`config.mk`:
```
export PLATFORM = ihp-sg13g2
export DESIGN_NAME = sfla40_16x8bw16_flat
export DESIGN_NICKNAME = d
export VERILOG_FILES = /design/src/rtl/sfla40_16x8bw16_pkg.sv /design/src/rtl/sfla40_16x8bw16_if.sv /design/src/rtl/sfla40_16x8bw16_match_line.sv /design/src/rtl/sfla40_16x8bw16.sv /design/src/flat_wrapper.sv
export SDC_FILE = /design/constraint.sdc
export NUM_CORES = 1
export LEC_CHECK = 0
export BUFFER_PORTS_ARGS = -buffer_cell sg13g2_buf_2
export CORE_UTILIZATION = 55
export DETAILED_ROUTE_END_ITERATION = 6
export HOLD_SLACK_MARGIN = 0.06
export PLACE_DENSITY = 0.77
export SYNTH_ARGS = -nofsm -noshare
export SYNTH_HDL_FRONTEND = slang
export SYNTH_SLANG_ARGS = --single-unit
```
`constraint.sdc`:
```
create_clock -name CK -period 5.2 [get_ports CK]
set_input_delay 0.26 -clock CK [delete_from_list [all_inputs] [get_ports CK]]
set_output_delay 0.26 -clock CK [all_outputs]
set_load 0.01 [all_outputs]
```
`src/rtl/sfla40_16x8bw16_pkg.sv`:
```
// Shared constants, entry layout and operation decode for the sfla40_16x8bw16 ternary CAM.
package sfla_pkg;

  localparam int WORDS  = 16;
  localparam int BITS   = 8;
  localparam int ADDR_W = 4;
  localparam int BANKS  = 1;

  typedef struct packed {
    logic [BITS-1:0] data;
    logic [BITS-1:0] care;
    logic            valid;
  } entry_t;

  typedef enum logic [2:0] {
    OP_NONE,
    OP_FLUSH,
    OP_WR,
    OP_RD,
    OP_CMP
  } op_t;

  // At most one operation runs per edge; FLUSH outranks WR, RD, CMP in that order.
  function automatic op_t decode_op(input logic             cs,
                                    input logic [BANKS-1:0] cbe,
                                    input logic             flush,
                                    input logic             wr,
                                    input logic             rd,
                                    input logic             cmp);
    if (!cs || (cbe != '0)) return OP_NONE;
    if (flush)              return OP_FLUSH;
    if (wr)                 return OP_WR;
    if (rd)                 return OP_RD;
    if (cmp)                return OP_CMP;
    return OP_NONE;
  endfunction

endpackage

```
`src/rtl/sfla40_16x8bw16_if.sv`:
```
// Command/data bus of the sfla40_16x8bw16 CAM; the controller drives it as master.
interface sfla40_16x8bw16_if;
  import sfla_pkg::*;

  logic              i_cs;
  logic              i_flush;
  logic              i_vbe;
  logic              i_dcs;
  logic              i_wr;
  logic              i_rd;
  logic              i_cmp;
  logic [BITS-1:0]   i_di;
  logic [BITS-1:0]   i_mskb;
  logic              i_vbi;
  logic [ADDR_W-1:0] i_a;
  logic [BANKS-1:0]  i_cbe;
  logic [BITS-1:0]   o_do;
  logic              o_vbo;
  logic              o_hit;
  logic [WORDS-1:0]  o_hitline;

  modport master (
    output i_cs, i_flush, i_vbe, i_dcs, i_wr, i_rd, i_cmp,
           i_di, i_mskb, i_vbi, i_a, i_cbe,
    input  o_do, o_vbo, o_hit, o_hitline
  );

  modport slave (
    input  i_cs, i_flush, i_vbe, i_dcs, i_wr, i_rd, i_cmp,
           i_di, i_mskb, i_vbi, i_a, i_cbe,
    output o_do, o_vbo, o_hit, o_hitline
  );

endinterface

```
`src/rtl/sfla40_16x8bw16_match_line.sv`:
```
// One CAM line compare plus one link of the lowest-index priority chain.
// SFLA_HITLINE_PRIO_EN: suppress this line when any lower-index line already matched.
module sfla_match_line
  import sfla_pkg::*;
(
  input  entry_t          i_entry,
  input  logic [BITS-1:0] i_key,
  input  logic [BITS-1:0] i_mask,
  input  logic            i_above,
  output logic            o_line,
  output logic            o_above
);

  logic w_match;

  // A bit disagrees only when both the search mask and the stored care bit select it.
  assign w_match = i_entry.valid &&
                   (((i_entry.data ^ i_key) & i_entry.care & i_mask) == '0);

  assign o_above = i_above | w_match;

`ifdef SFLA_HITLINE_PRIO_EN
  assign o_line = w_match & ~i_above;
`else
  assign o_line = w_match;
`endif

endmodule

```
`src/rtl/sfla40_16x8bw16.sv`:
```
// sfla40_16x8bw16: 16x8 ternary CAM with bit-masked write, read, masked compare and flush.
// Optional macro SFLA_HITLINE_PRIO_EN makes HITLINE one-hot on the lowest-index match.
module sfla40_16x8bw16
  import sfla_pkg::*;
(
  input  logic             CK,
  input  logic             RST,
  sfla40_16x8bw16_if.slave bus
);

  entry_t           r_mem [WORDS];
  logic [BITS-1:0]  r_do;
  logic             r_vbo;
  logic             r_hit;
  logic [WORDS-1:0] r_hitline;

  op_t              w_op;
  logic             w_addr_ok;
  entry_t           w_sel;
  logic [WORDS-1:0] w_hitline;
  logic [WORDS:0]   w_above;

  assign w_op  = decode_op(bus.i_cs, bus.i_cbe, bus.i_flush, bus.i_wr, bus.i_rd, bus.i_cmp);
  assign w_sel = r_mem[bus.i_a];

  generate
    if (WORDS < (1 << ADDR_W)) begin : g_partial_map
      assign w_addr_ok = (32'(bus.i_a) < WORDS);
    end else begin : g_full_map
      assign w_addr_ok = 1'b1;
    end
  endgenerate

  // The chain's final carry is the OR of raw matches, which equals HIT in either HITLINE mode.
  assign w_above[0] = 1'b0;
  for (genvar i = 0; i < WORDS; i++) begin : g_line
    sfla_match_line u_line (
      .i_entry (r_mem[i]),
      .i_key   (bus.i_di),
      .i_mask  (bus.i_mskb),
      .i_above (w_above[i]),
      .o_line  (w_hitline[i]),
      .o_above (w_above[i+1])
    );
  end

  // NOTE: the array is flops, not SRAM, so the async reset may clear every entry at once.
  // NOTE: non-blocking assignments keep each edge's reads on pre-edge contents.
  always_ff @(posedge CK or posedge RST) begin
    if (RST) begin
      for (int i = 0; i < WORDS; i++) r_mem[i] <= '0;
      r_do      <= '0;
      r_vbo     <= 1'b0;
      r_hit     <= 1'b0;
      r_hitline <= '0;
    end else begin
      case (w_op)
        OP_FLUSH: begin
          for (int i = 0; i < WORDS; i++) r_mem[i].valid <= 1'b0;
          r_hit     <= 1'b0;
          r_hitline <= '0;
        end
        OP_WR: begin
          if (w_addr_ok) begin
            if (bus.i_dcs)
              r_mem[bus.i_a].data <= (w_sel.data & ~bus.i_mskb) | (bus.i_di & bus.i_mskb);
            else
              r_mem[bus.i_a].care <= (w_sel.care & ~bus.i_mskb) | (bus.i_di & bus.i_mskb);
            if (bus.i_vbe) r_mem[bus.i_a].valid <= bus.i_vbi;
          end
        end
        OP_RD: begin
          r_do  <= !w_addr_ok ? '0 : (bus.i_dcs ? w_sel.data : w_sel.care);
          r_vbo <= w_addr_ok & bus.i_vbe & w_sel.valid;
        end
        OP_CMP: begin
          r_hit     <= w_above[WORDS];
          r_hitline <= w_hitline;
        end
        default: ;
      endcase
    end
  end

  assign bus.o_do      = r_do;
  assign bus.o_vbo     = r_vbo;
  assign bus.o_hit     = r_hit;
  assign bus.o_hitline = r_hitline;

endmodule

```
`src/flat_wrapper.sv`:
```
// flat-port wrapper written by rule: the top's interface ports become plain ports
module sfla40_16x8bw16_flat import sfla_pkg::*;
  (CK, RST, bus_i_cs, bus_i_flush, bus_i_vbe, bus_i_dcs, bus_i_wr, bus_i_rd, bus_i_cmp, bus_i_di, bus_i_mskb, bus_i_vbi, bus_i_a, bus_i_cbe, bus_o_do, bus_o_vbo, bus_o_hit, bus_o_hitline);
  sfla40_16x8bw16_if bus_i ();
  input  logic CK;
  input  logic RST;
  input wire logic [$bits(bus_i.i_cs)-1:0] bus_i_cs;
  input wire logic [$bits(bus_i.i_flush)-1:0] bus_i_flush;
  input wire logic [$bits(bus_i.i_vbe)-1:0] bus_i_vbe;
  input wire logic [$bits(bus_i.i_dcs)-1:0] bus_i_dcs;
  input wire logic [$bits(bus_i.i_wr)-1:0] bus_i_wr;
  input wire logic [$bits(bus_i.i_rd)-1:0] bus_i_rd;
  input wire logic [$bits(bus_i.i_cmp)-1:0] bus_i_cmp;
  input wire logic [$bits(bus_i.i_di)-1:0] bus_i_di;
  input wire logic [$bits(bus_i.i_mskb)-1:0] bus_i_mskb;
  input wire logic [$bits(bus_i.i_vbi)-1:0] bus_i_vbi;
  input wire logic [$bits(bus_i.i_a)-1:0] bus_i_a;
  input wire logic [$bits(bus_i.i_cbe)-1:0] bus_i_cbe;
  output wire logic [$bits(bus_i.o_do)-1:0] bus_o_do;
  output wire logic [$bits(bus_i.o_vbo)-1:0] bus_o_vbo;
  output wire logic [$bits(bus_i.o_hit)-1:0] bus_o_hit;
  output wire logic [$bits(bus_i.o_hitline)-1:0] bus_o_hitline;
  assign bus_i.i_cs = bus_i_cs;
  assign bus_i.i_flush = bus_i_flush;
  assign bus_i.i_vbe = bus_i_vbe;
  assign bus_i.i_dcs = bus_i_dcs;
  assign bus_i.i_wr = bus_i_wr;
  assign bus_i.i_rd = bus_i_rd;
  assign bus_i.i_cmp = bus_i_cmp;
  assign bus_i.i_di = bus_i_di;
  assign bus_i.i_mskb = bus_i_mskb;
  assign bus_i.i_vbi = bus_i_vbi;
  assign bus_i.i_a = bus_i_a;
  assign bus_i.i_cbe = bus_i_cbe;
  assign bus_o_do = bus_i.o_do;
  assign bus_o_vbo = bus_i.o_vbo;
  assign bus_o_hit = bus_i.o_hit;
  assign bus_o_hitline = bus_i.o_hitline;
  sfla40_16x8bw16 u_core (.CK(CK), .RST(RST), .bus(bus_i));
endmodule
```
# Word level (Yosys, flattened, before mapping)
# Cells that the tools add are included.
[word_totals] output_inout_bits=26 register_bits=298 in_bits=31 wordCells=225
[classes] order_cmp=2 eq_ne=4 bitwise_logic=71 n_reduce_logical=37 muxes=59
[ops] operator="bitwise mux 272 bit" count=3
[ops] operator="2-to-1 mux 272 bit" count=3
[ops] operator="AND 8 bit" count=35
[ops] operator="demux 17 bit (select 4 bit)" count=3
[ops] operator="logical NOT 8 bit" count=16
[ops] operator="bitwise XOR 8 bit" count=16
[ops] operator="binary-select mux 17 bit (select 4 bit)" count=1
[ops] operator="2-to-1 mux 17 bit" count=3
[ops] operator="one-hot mux 1 bit (2 select lines)" count=17
[ops] operator="one-hot mux 16 bit (2 select lines)" count=1
[ops] operator="2-to-1 mux 3 bit" count=10
[ops] operator="logical AND 1 bit" count=17
[ops] operator="2-to-1 mux 1 bit" count=16
[ops] operator="bitwise OR 8 bit" count=2
[ops] operator="bitwise OR 1 bit" count=15
[ops] operator="2-to-1 mux 9 bit" count=1
[ops] operator="2-to-1 mux 8 bit" count=1
[ops] operator="inverter 8 bit" count=1
[ops] operator="== test 3 x 2 -> 1 bit, second input constant" count=2
[ops] operator=">= comparator 5 bit, second input constant" count=1
[ops] operator="less-than comparator 5 x 1 -> 1 bit, second input constant" count=1
[ops] operator="inverter 4 -> 5 bit" count=1
[ops] operator="nonzero test 2 bit" count=2
[ops] operator="== test 3 x 1 -> 1 bit, second input constant" count=1
[ops] operator="4 further kinds" count=4

# Depth between registers and ports, before layout
# Gate-level depths: netlist of the first run.
[depth] depth_word=23 ltp_mapped=10 depth_no_buf=7

# By module
# A second synthesis of the first run with hierarchy kept.
[unflattened] hier_cells=1380 area_unflattened_um2=30981.5
[by_module_without_submodules] mod="sfla40_16x8bw16" cells_per_inst=980 instances=1 seq_area_each_um2=14598.7 area_per_inst_um2=26744.3
[by_module_without_submodules] mod="sfla_match_line" cells_per_inst=25 instances=16 seq_area_each_um2=0.0 area_per_inst_um2=264.8

# Least setup slack after synthesis of the first run
# OpenSTA, ideal clock, no wires.
[synth_path] kind="input to register" from="input port bus_i_a[0]" to="register u_core.r_mem[100] in the netlist's numbering" t_required_ps=5078 n_path_buf=5 t_arrival_ps=1287 path_slack_ps=3791 cell_stages=9 setup_ps=122 cell_sequence="buf_16 buf_16 buf_16 mux4_1 mux4_1 mux2_1 buf_8 buf_16 mux2_1"
[synth_via] elab_chain_cells=11
[synth_rtl] item="from (decl)" line_no="flat_wrapper.sv:17" text="input wire logic [$bits(bus_i.i_a)-1:0] bus_i_a;"
[synth_rtl] item="inverter 4 -> 5 bit *"
[synth_rtl] item="binary-select mux 17 bit (select 4 bit)" line_no="sfla40_16x8bw16.sv:24" text="assign w_sel = r_mem[bus.i_a];"
[synth_rtl] item="2-to-1 mux 17 bit (not written as such) (2 in series)" line_no="sfla40_16x8bw16.sv:24"
[synth_rtl] item="AND 8 bit" line_no="sfla40_16x8bw16.sv:66" text="r_mem[bus.i_a].data <= (w_sel.data & ~bus.i_mskb) | (bus.i_di & bus.i_mskb);"
[synth_rtl] item="bitwise OR 8 bit" line_no="sfla40_16x8bw16.sv:66"
[synth_rtl] item="bitwise mux 272 bit" line_no="sfla40_16x8bw16.sv:66"
[synth_rtl] item="2-to-1 mux 272 bit" line_no="sfla40_16x8bw16.sv:65" text="if (bus.i_dcs)"
[synth_rtl] item="2-to-1 mux 272 bit" line_no="sfla40_16x8bw16.sv:57" text="case (w_op)"
[synth_rtl] item="bitwise mux 272 bit" line_no="sfla40_16x8bw16.sv:69" text="if (bus.i_vbe) r_mem[bus.i_a].valid <= bus.i_vbi;"
[synth_rtl] item="2-to-1 mux 272 bit *" line_no="sfla40_16x8bw16.sv:69"
[synth_rtl] item="to (decl)" line_no="sfla40_16x8bw16.sv:11" text="entry_t r_mem [WORDS];"
# Mark *: on every way between the ends. The rest lies on a longest branch, timed or not. The select of a mux whose other input is x is not followed.
# A chain may end at the register's enable or synchronous reset.

# Worst setup path after layout of the first run
[layout_path] from="input port bus_i_a[0]" to="register u_core.r_mem[103] in the netlist's numbering"
[layout_via] elab_chain_cells=11
[layout_rtl] item="inverter 4 -> 5 bit *"
[layout_rtl] item="binary-select mux 17 bit (select 4 bit)" line_no="sfla40_16x8bw16.sv:24"
[layout_rtl] item="2-to-1 mux 17 bit (not written as such) (2 in series)" line_no="sfla40_16x8bw16.sv:24"
[layout_rtl] item="AND 8 bit" line_no="sfla40_16x8bw16.sv:68" text="r_mem[bus.i_a].care <= (w_sel.care & ~bus.i_mskb) | (bus.i_di & bus.i_mskb);"
[layout_rtl] item="bitwise OR 8 bit" line_no="sfla40_16x8bw16.sv:68"
[layout_rtl] item="bitwise mux 272 bit" line_no="sfla40_16x8bw16.sv:68"
[layout_rtl] item="2-to-1 mux 272 bit" line_no="sfla40_16x8bw16.sv:65"
[layout_rtl] item="2-to-1 mux 272 bit" line_no="sfla40_16x8bw16.sv:57"
[layout_rtl] item="bitwise mux 272 bit" line_no="sfla40_16x8bw16.sv:69"
[layout_rtl] item="2-to-1 mux 272 bit *" line_no="sfla40_16x8bw16.sv:69"
# Marks and branches as above.

==> results.txt, run 1 <==
All-Layer GR Usage -> 11.22%
Vias per inst -> 7.803
Largest voltage drop on the vdd net -> 1.601 mV
Root Buffer Master -> sg13g2_buf_8
Critical path's slowest cell -> sg13g2_buf_1
Clock latency at the later pin of the worst-skew pair -> 310 ps
Slew at the pin with the worst max-slew slack -> 970.3 ps
Internal reg-to-reg setup slack -> 3730 ps
Final setup violation count -> 0
Min Tclk post-route -> 2489 ps
Hold slack -> 218.9 ps
Post-synth net total -> 1,344
Average wire per cell in the routed design -> 45.06 µm
CP Capture Type -> flip-flop
Setup slack of the critical path after layout -> 2711 ps
TritonCTS buffer count -> 47
Number of max-cap violations -> 0
Effective utilization at floorplan -> 56.05%
Outcome -> completed
Final Hold Fails -> 0
# IOs -> 57
Chip height -> 273.2 µm
Leak Pwr -> 1708 nW
Worst slew margin relative to its limit -> 61.30%
Warnings from Yosys -> 1
Core Footprint -> 55,680 µm²
Antenna violation net count after detailed routing -> 0
Count of final max-slew check failures -> 0
# port buffers -> 56
Power per cell area -> 171.8 nW/µm²
Clock Skew -> 9.136 ps
Clock transition at the registers of the reported paths -> 30 ps
Synthesized instance count -> 1,313
Antenna diode instance count -> 0
Number of DRC violations after detailed-routing iteration 0 -> 762
Resize count post-CTS -> 0
Die area -> 74,650 µm²
Share of the synthesized area in compound gates (AO/OA/AOI/OAI) -> 2.413%
Number of setup buffers added after CTS -> 0
Portion of the clock cycle consumed by the worst path in the final layout -> 47.87%
Start-to-end type of the worst setup path -> in -> reg
Count of H-tree levels built during CTS -> 3
Setup Slack @ Placement -> 2492 ps
Sink Count -> 298
Count of hold-fix buffers inserted at cts -> 0
Critical register-to-register path startpoint -> u_core.r_mem[12]
Total wirelength of the detailed-routed design -> 64.89 mm
Cell area after technology mapping -> 31,210 µm²
Number of iterations in the first detailed-routing pass -> 4
Largest buffer count on any clock path -> 3
Share of synthesized cell area in and, or, nand and nor gates -> 9.133%
Taps Inserted -> 0
Layout Nets -> 1,470
R2R Path End -> u_core.r_mem[182]
Maximum operating frequency -> 401.8 MHz
Number of cells on the worst reg-to-reg path -> 6
Via count -> 11,237
Signal arrival time at the worst endpoint -> 2680 ps
Cell variety after synth -> 30
Mean cell area of the mapped netlist -> 23.77 µm²
Aggregate global routing overflow -> 0
Combinational family with the most area after synthesis -> multiplexers
First-pass GRT wire length -> 93.81 mm
Horizontal extent of the die -> 273.2 µm
Path class of the lowest-slack min-delay path -> in -> async
DRC -> 0
Aggregate negative setup slack -> 0 ps
Type of origin of the critical path -> primary input
Worst-path cell chain -> buf_2 > buf_1 > buf_1 > buf_1 > buf_1 > mux4_1 > mux4_1 > mux2_1 > buf_1 > mux2_1
Site row count -> 62
Number of global-route vias before repair -> 11,764
Fraction of layout cells with a size suffix above 1 -> 9.028%
RSZ-0062 raised after global routing -> false
Final weighted congestion in routability-driven placement -> 0.5919
Maximum number of pins on one net before global-route repair -> 9
Fraction of the yosys area taken by sequential cells -> 46.77%
Xor and xnor fraction of the mapped netlist area -> 5.953%
Post-synthesis to final-layout area growth -> 2.628%
Worst path required time -> 5390 ps
Count of state elements after synthesis -> 298
Critical path peak fanout -> 8
Pins over their fanout limit -> 0
Most common flop cell mapped by yosys -> sg13g2_dfrbpq_1
CTS tree -> built
Detail Placement HPWL -> 50.66 mm
Antenna violations before repair -> 0
Fraction of synthesized area in multiplexers -> 26.19%
Peak per-stage delay on the critical path -> 340 ps
Critical Path Most Common Cell -> sg13g2_buf_1
area by class of cell:
type / instances / area, µm²
Inverter: 5 / 34.47
Timing Repair Buffer: 219 / 1691
Multi-Input combinational cell: 868 / 13640
Clock buffer: 50 / 2072
Sequential cell: 298 / 14600
Fill cell: 2684 / 23650
cell usage after synthesis, drive strengths merged (5+ instances only):
cell type    n  area [µm²]
nand4       20       217.7
o21ai       58       526.2
and2         8       72.58
nand2b       7       74.39
xor2       128        1858
nor2b       14       137.9
inv          5       32.66
mux2       272        4935
and3        16       203.2
nand3      132        1198
and4        16       232.2
nand2       53       395.5
a21oi       25       226.8
mux4        85        3239
nor2        27       246.8
dfrbpq     298       14600
buf        142        2945
layout by cell type (no fill, tap or decap):
master             n
sg13g2_a21oi_1    25
sg13g2_and2_1      8
sg13g2_and3_1     16
sg13g2_and4_1     16
sg13g2_buf_1     163
sg13g2_buf_16     41
sg13g2_buf_2      56
sg13g2_buf_8       9
sg13g2_dfrbpq_1  298
sg13g2_inv_1       3
sg13g2_inv_2       1
sg13g2_inv_4       1
sg13g2_mux2_1    272
sg13g2_mux4_1     85
sg13g2_nand2_1    50
sg13g2_nand2_2     3
sg13g2_nand2b_1    5
sg13g2_nand2b_2    2
sg13g2_nand3_1   132
sg13g2_nand3b_1    2
sg13g2_nand4_1    20
sg13g2_nor2_1     13
sg13g2_nor2_2     14
sg13g2_nor2b_1    11
sg13g2_nor2b_2     3
sg13g2_nor3_1      1
sg13g2_nor4_1      1
sg13g2_o21ai_1    58
sg13g2_or2_1       3
sg13g2_xor2_1    128
worst max-delay path by stage:
stage / slack [ps] / endpoint / startpoint
6_report: 2710 / u_core.r_mem[103] / bus_i_a[0]
5_1_grt: 2680 / u_core.r_mem[256] / bus_i_a[0]
4_1_cts: 2800 / u_core.r_mem[103] / bus_i_a[0]
3_5_place_dp: 2490 / u_core.r_mem[108] / bus_i_a[0]
3_3_place_gp: 2570 / u_core.r_mem[195] / bus_i_a[0]
2_1_floorplan: 2190 / u_core.bus.o_do[0] / RST
per-layer routing:
metal	GRT usage (%)	wire (µm)
Metal5	0.2983	571
Metal4	0.8271	3216
Metal3	20.37	32690
Metal2	23.62	28410
through the flow:
step / instances / area [µm²] / utilization, % / total power [mW]
floorplan: 1313 / 31210 / - / 3.550
global placement: 1390 / 29960 / 53.80 / 3.566
detailed placement: 1390 / 29960 / 53.80 / 3.572
CTS: 1440 / 32030 / 57.52 / 5.480
global route: 1440 / 32030 / 57.52 / 5.587
finish: 1440 / 32030 / 57.52 / 5.503
where the power goes:
group / total (mW) / internal (mW) / switching [mW]
sequential: 3.22 / 3.18 / 0.0373
combinational: 0.341 / 0.165 / 0.176
clock: 1.95 / 1.27 / 0.675
total: 5.50 / 4.61 / 0.889
kinds of logic (layout without fill, tap and decap cells):
family	Yosys count	in the layout
xor gates and xnor gates	128	128
muxes	357	357
and+or+nand+nor	300	300
buffers and inverters	147	274
AOI/OAI and AO/OA	83	83
DFF	298	298
worst max-delay path, delay by kind of cell:
family                 cells  cell delay, ps
muxes                      4             840
buffers and inverters      6            1560
flip-flops by register name, summed over array words and instances (netlist names):
name and cells:
u_core.r_mem 272, u_core.bus.o_hitline 16, u_core.bus.o_do 8, u_core.bus.o_hit 1
u_core.bus.o_vbo 1
Power figures use the tool's default switching activity.
==> run 2, diff against run 1 <==
--- a/config.mk
+++ b/config.mk
@@ -9,7 +9,7 @@
 export CORE_UTILIZATION = 55
 export DETAILED_ROUTE_END_ITERATION = 6
 export HOLD_SLACK_MARGIN = 0.06
-export PLACE_DENSITY = 0.77
+export PLACE_DENSITY = 0.74
 export SYNTH_ARGS = -nofsm -noshare
 export SYNTH_HDL_FRONTEND = slang
 export SYNTH_SLANG_ARGS = --single-unit
==> constraint.sdc (replaced) <==
create_clock -name CK -period 2.3 [get_ports CK]
set_input_delay 0.115 -clock CK [delete_from_list [all_inputs] [get_ports CK]]
set_output_delay 0.115 -clock CK [all_outputs]
set_load 0.01 [all_outputs]
==> run 2 against run 1 <==
Net effect: power increased by 130%; worst setup slack worse by 2000 ps; via count fell by 0.86%; register-to-register slack lost 2800 ps; routed wire length fell by 0.29%; clock skew is 2.0 ps lower; clock-buffer cell count stayed put.
==> results.txt, run 2 (same netlist as run 1, synthesis figures left out) <==
Setup Slack @ Placement -> 414.9 ps
Routed length on Metal2 -> 29.53 mm
Fraction of layout cells with a size suffix above 1 -> 10.18%
Critical register-to-register path startpoint -> u_core.r_mem[145]
Crit path depth -> 8
Leak Pwr -> 1692 nW
Layout Nets -> 1,494
Worst setup path start -> bus_i_a[0]
Worst hold path depth -> 3
Worst path required time -> 2490 ps
Worst-path cell chain -> buf_2 > buf_1 > buf_1 > mux4_1 > mux4_1 > mux2_1 > buf_1 > mux2_1
Aggregate global routing overflow -> 0
Number of setup buffers added after CTS -> 0
RSZ-0062 raised after global routing -> false
CP Capture Type -> flip-flop
Detail Placement HPWL -> 50.76 mm
Antenna violations before repair -> 0
All-Layer GR Usage -> 11.28%
Worst slew margin relative to its limit -> 80.70%
Largest voltage drop on the vdd net -> 7.735 mV
Sink Count -> 298
Count of H-tree levels built during CTS -> 3
Register with the most flip-flops -> u_core.r_mem
CP Capture Point -> u_core.r_mem[208]
Path class of the lowest-slack min-delay path -> in -> reg
Most frequent standard cell in the layout excluding fill and tap cells -> sg13g2_dfrbpq_1
Clock latency at the later pin of the worst-skew pair -> 310 ps
# IOs -> 57
Horizontal extent of the die -> 273.2 µm
Antenna diode instance count -> 0
DRC -> 0
Aggregate negative setup slack -> 0 ps
Pins over their fanout limit -> 0
Final weighted congestion in routability-driven placement -> 0.5352
R2R Path End -> u_core.bus.o_hit
Slew at the pin with the worst max-slew slack -> 483.8 ps
Max reg flops -> 272
Internal reg-to-reg setup slack -> 890 ps
Setup slack of the critical path after layout -> 692.1 ps
CTS tree -> built
Number of buffers and inverters on the critical path -> 4
Root Buffer Master -> sg13g2_buf_8
Clock Skew -> 7.108 ps
Power consumption -> 12.44 mW
Final Hold Fails -> 0
Sum of Metal4 wire segment lengths after detailed routing -> 2.605 mm
Most frequent cells in the layout -> 298 x sg13g2_dfrbpq_1, 272 x sg13g2_mux2_1, 166 x sg13g2_buf_1
Min Tclk post-route -> 1608 ps
Maximum number of pins on one net before global-route repair -> 9
Critical Path Most Common Cell -> sg13g2_buf_1
Number of cells on the worst reg-to-reg path -> 7
Average wire per cell in the routed design -> 44.20 µm
Die area -> 74,650 µm²
Count of final max-slew check failures -> 0
Portion of the clock cycle consumed by the worst path in the final layout -> 69.91%
Vias per inst -> 7.609
Core Footprint -> 55,680 µm²
Number of DRC violations after detailed-routing iteration 0 -> 785
Type of origin of the critical path -> primary input
Total wirelength of the detailed-routed design -> 64.71 mm
Largest buffer count on any clock path -> 3
Via count -> 11,140
# port buffers -> 56
Hold slack -> 90.02 ps
Chip height -> 273.2 µm
TritonCTS buffer count -> 47
Effective utilization at floorplan -> 56.05%
First-pass GRT wire length -> 94.75 mm
Final setup violation count -> 0
Number of iterations in the first detailed-routing pass -> 4
Metal3 Wirelength -> 32.30 mm
Post-synthesis to final-layout area growth -> 3.587%
Power per cell area -> 384.8 nW/µm²
Peak per-stage delay on the critical path -> 290 ps
Clock transition at the registers of the reported paths -> 20 ps
Taps Inserted -> 0
Signal arrival time at the worst endpoint -> 1800 ps
Critical path peak fanout -> 8
Number of max-cap violations -> 0
Critical path's slowest cell -> sg13g2_mux4_1
Antenna violation net count after detailed routing -> 0
Resize count post-CTS -> 0
Family of cells with the greatest summed delay on the critical path -> buffers and inverters
Outcome -> completed
Start-to-end type of the worst setup path -> in -> reg
Maximum operating frequency -> 621.9 MHz
Number of global-route vias before repair -> 11,793
Site row count -> 62
run 2: worst min-delay path by stage:
stage                             startpoint                  to  slack, ps
final                               bus_i_rd  u_core.bus.o_do[6]         90
after CTS                           bus_i_rd  u_core.bus.o_do[2]         70
after floorplan              u_core.r_mem[0]     u_core.r_mem[0]        280
after global placement    u_core.bus.o_do[0]  u_core.bus.o_do[0]        270
after global routing               bus_i_vbi    u_core.r_mem[34]         80
after detailed placement  u_core.bus.o_do[6]  u_core.bus.o_do[6]        280
run 2: repair_timing:
| item | 4_1_cts | 5_1_grt |
|---|---|---|
| setup endpoints to repair | 0 | 0 |
| endpoints found under the hold margin | 4 | 0 |
| hold buffers | 2 | 0 |
run 2: power breakdown:
part,total (mW),internal [mW],switching [mW]
Clock,4.39,2.87,1.52
Sequential,7.27,7.19,0.0805
Combinational,0.780,0.382,0.398
Total,12.4,10.4,2.00
run 2: per-stage QoR:
step / area, µm² / util (%) / cells
after CTS: 32330 / 58.06 / 1464
final: 32330 / 58.06 / 1464
after global routing: 32330 / 58.06 / 1464
after floorplan: 31220 / - / 1313
after detailed placement: 30230 / 54.28 / 1412
after global placement: 30230 / 54.28 / 1412
run 2: area by class of cell:
type	count	area, µm²
multi-input combinational	868	13640
clock buffer	50	2072
timing repair buffer	243	1987
fill	2676	23350
sequential	298	14600
inverter	5	38.10
run 2: worst reg2reg max path: cells and delay by family (launching register included):
family / cells / stage delay, ps
flops: 1 / 210
xor+xnor: 1 / 230
simple gates: 5 / 770
compound gates: 1 / 80
run 2: routing by layer:
metal	GRT usage (%)	vias up	share of wire, %
Metal1	-	5356	-
Metal2	24.90	5419	46
Metal3	20.09	350	50
Metal4	0.3733	15	4.0
Metal5	0.1398	-	0.43
==> run 3, diff against run 2 <==
==> constraint.sdc (replaced) <==
create_clock -name CK -period 1.5 [get_ports CK]
set_input_delay 0.075 -clock CK [delete_from_list [all_inputs] [get_ports CK]]
set_output_delay 0.075 -clock CK [all_outputs]
set_load 0.01 [all_outputs]
==> run 3 against run 2 <==
Net effect: global-route usage grew 0.38 points; sequential share of layout area shrank 2.0 points; combinational power grew 71%; core utilization grew 2.6 points; non-clock buffer count grew 79; first-iteration DRC count shrank 6.8%; die area is the same; critical endpoint is now u_core.r_mem[232]; largest power group unchanged.
==> results.txt, run 3 (same netlist as run 1, synthesis figures left out) <==
Fraction of layout cells with a size suffix above 1 -> 16.01%
Clock latency at the later pin of the worst-skew pair -> 310 ps
Min Tclk post-route -> 1350 ps
Critical path peak fanout -> 8
Combinational cell fraction of total power -> 6.9%
Number of setup buffers added after CTS -> 0
Number of cells on the worst reg-to-reg path -> 5
Via count -> 11,408
Most frequent cells in the layout -> 298 x sg13g2_dfrbpq_1, 272 x sg13g2_mux2_1, 144 x sg13g2_buf_1
Resize count post-CTS -> 0
Layout Nets -> 1,573
Worst-path cell chain -> mux4_1 > mux4_1 > mux2_1 > buf_4 > mux2_1
Number of iterations in the first detailed-routing pass -> 5
Chip height -> 273.2 µm
Instance count after placement with tap cells included -> 1,488
CTS tree -> built
Maximum operating frequency -> 740.9 MHz
RSZ-0062 raised after global routing -> false
Post-synthesis to final-layout area growth -> 8.307%
Number of DRC violations after detailed-routing iteration 0 -> 732
Worst setup path start -> u_core.r_mem[28]
Sequential cell area -> 14,600 µm²
All-Layer GR Usage -> 11.66%
Average wire per cell in the routed design -> 43.56 µm
Detail Placement HPWL -> 53.15 mm
Internal power component -> 16.09 mW
Dpl cell area -> 31,650 µm²
Signal arrival time at the worst endpoint -> 1540 ps
Count of hold-fix buffers inserted at cts -> 5
Register with the most flip-flops -> u_core.r_mem
Worst path required time -> 1690 ps
Clock Skew -> 8.070 ps
Leak Pwr -> 1643 nW
Crit path depth -> 5
Startpoint of the most critical hold path -> bus_i_rd
Sink Count -> 298
Relative contribution of the clock network to total power -> 35.0%
Maximum number of pins on one net before global-route repair -> 9
# IOs -> 57
Count of H-tree levels built during CTS -> 3
Psw -> 3.094 mW
Number of global-route vias before repair -> 12,021
Antenna violations before repair -> 0
Core Footprint -> 55,680 µm²
Peak per-stage delay on the critical path -> 270 ps
Aggregate global routing overflow -> 0
Path class of the lowest-slack min-delay path -> in -> reg
Slew at the pin with the worst max-slew slack -> 318.2 ps
Portion of the clock cycle consumed by the worst path in the final layout -> 89.98%
Site row count -> 62
Die area -> 74,650 µm²
Root Buffer Master -> sg13g2_buf_8
Vias per inst -> 7.393
Aggregate negative setup slack -> 0 ps
Start-to-end type of the worst setup path -> reg -> reg
Number of non-filler instances in the completed layout -> 1,543
Share of the core filled with cells in the final layout -> 60.71%
Taps Inserted -> 0
Total wirelength of the detailed-routed design -> 67.21 mm
Power per cell area -> 567.6 nW/µm²
DRC -> 0
Family of cells with the greatest summed delay on the critical path -> multiplexers
Final Hold Fails -> 0
Horizontal extent of the die -> 273.2 µm
Largest voltage drop on the vdd net -> 9.767 mV
Antenna violation net count after detailed routing -> 0
Antenna diode instance count -> 0
Critical register-to-register path startpoint -> u_core.r_mem[28]
# port buffers -> 56
Number of buffers and inverters on the critical path -> 1
Count of final max-slew check failures -> 0
Worst hold path depth -> 3
Most frequent standard cell in the layout excluding fill and tap cells -> sg13g2_dfrbpq_1
Critical path's slowest cell -> sg13g2_mux4_1
Pins over their fanout limit -> 0
Area occupied by multi-input gates -> 13,640 µm²
Switching share of total power -> 16.12%
Outcome -> completed
Number of max-cap violations -> 0
First-pass GRT wire length -> 97.42 mm
Sequential share of power -> 58.1%
TritonCTS buffer count -> 47
Final setup violation count -> 0
Worst slew margin relative to its limit -> 87.31%
Effective utilization at floorplan -> 56.05%
Clock transition at the registers of the reported paths -> 20 ps
Type of origin of the critical path -> flip-flop
Max reg flops -> 272
Largest buffer count on any clock path -> 3
Final weighted congestion in routability-driven placement -> 0.5492
Design Area, Final -> 33,800 µm²
CP Capture Type -> flip-flop
Power consumption -> 19.19 mW
Number of inserted filler cells in the final layout -> 2,558
[run 3: cell types whose count changed in the layout (fill, tap and decap cells not counted)]
cell and delta:
sg13g2_buf_1 -22, sg13g2_buf_16 +2, sg13g2_buf_2 +38, sg13g2_buf_4 +25, sg13g2_buf_8 +33, sg13g2_dlygate4sd3_1 +3
sg13g2_inv_4 -1, sg13g2_inv_8 +1
[run 3: worst paths after layout]
check / to / slack (ps)
max: u_core.r_mem[232] / 150
min: u_core.bus.o_vbo / 90
max reg2reg: u_core.r_mem[232] / 150
min reg2reg: u_core.bus.o_do[7] / 280
max in group asynchronous: u_core.r_mem[6] / 550
min in group asynchronous: u_core.r_mem[99] / 400
[run 3: stage by stage]
step	hold WS (ps)	setup WS (ps)
CTS	62.04	163.6
detailed placement	275.8	-15.32
floorplan	249.3	276.0
finish	88.76	150.3
global route	73.96	48.49
global placement	272.2	10.17
[run 3: power groups by stage]
stage / clock [mW] / sequential (mW) / combinational, mW
floorplan: 0 / 11.2 / 1.06
global placement: 0 / 11.2 / 1.27
detailed placement: 0 / 11.2 / 1.29
CTS: 6.69 / 11.1 / 1.30
global route: 6.96 / 11.2 / 1.39
finish: 6.72 / 11.1 / 1.33
[run 3: worst reg2reg max path: stages, from the launching register on]
cell,delay (ps)
sg13g2_dfrbpq_1,210
sg13g2_mux4_1,270
sg13g2_mux4_1,270
sg13g2_mux2_1,230
sg13g2_buf_4,140
sg13g2_mux2_1,120
[run 3: area by class of cell]
class / instances / share of cell area, %
Multi-Input combinational cell: 868 / 40.34
Sequential cell: 298 / 43.19
Clock buffer: 50 / 6.130
Timing Repair Buffer: 322 / 10.21
Inverter: 5 / 0.1342
[run 3: routing by layer]
layer	routed length (µm)	track usage, %	part of all wire, %
Metal5	64	0	0.095
Metal4	2553	0.3331	3.8
Metal3	33260	20.65	49
Metal2	31340	26.12	47
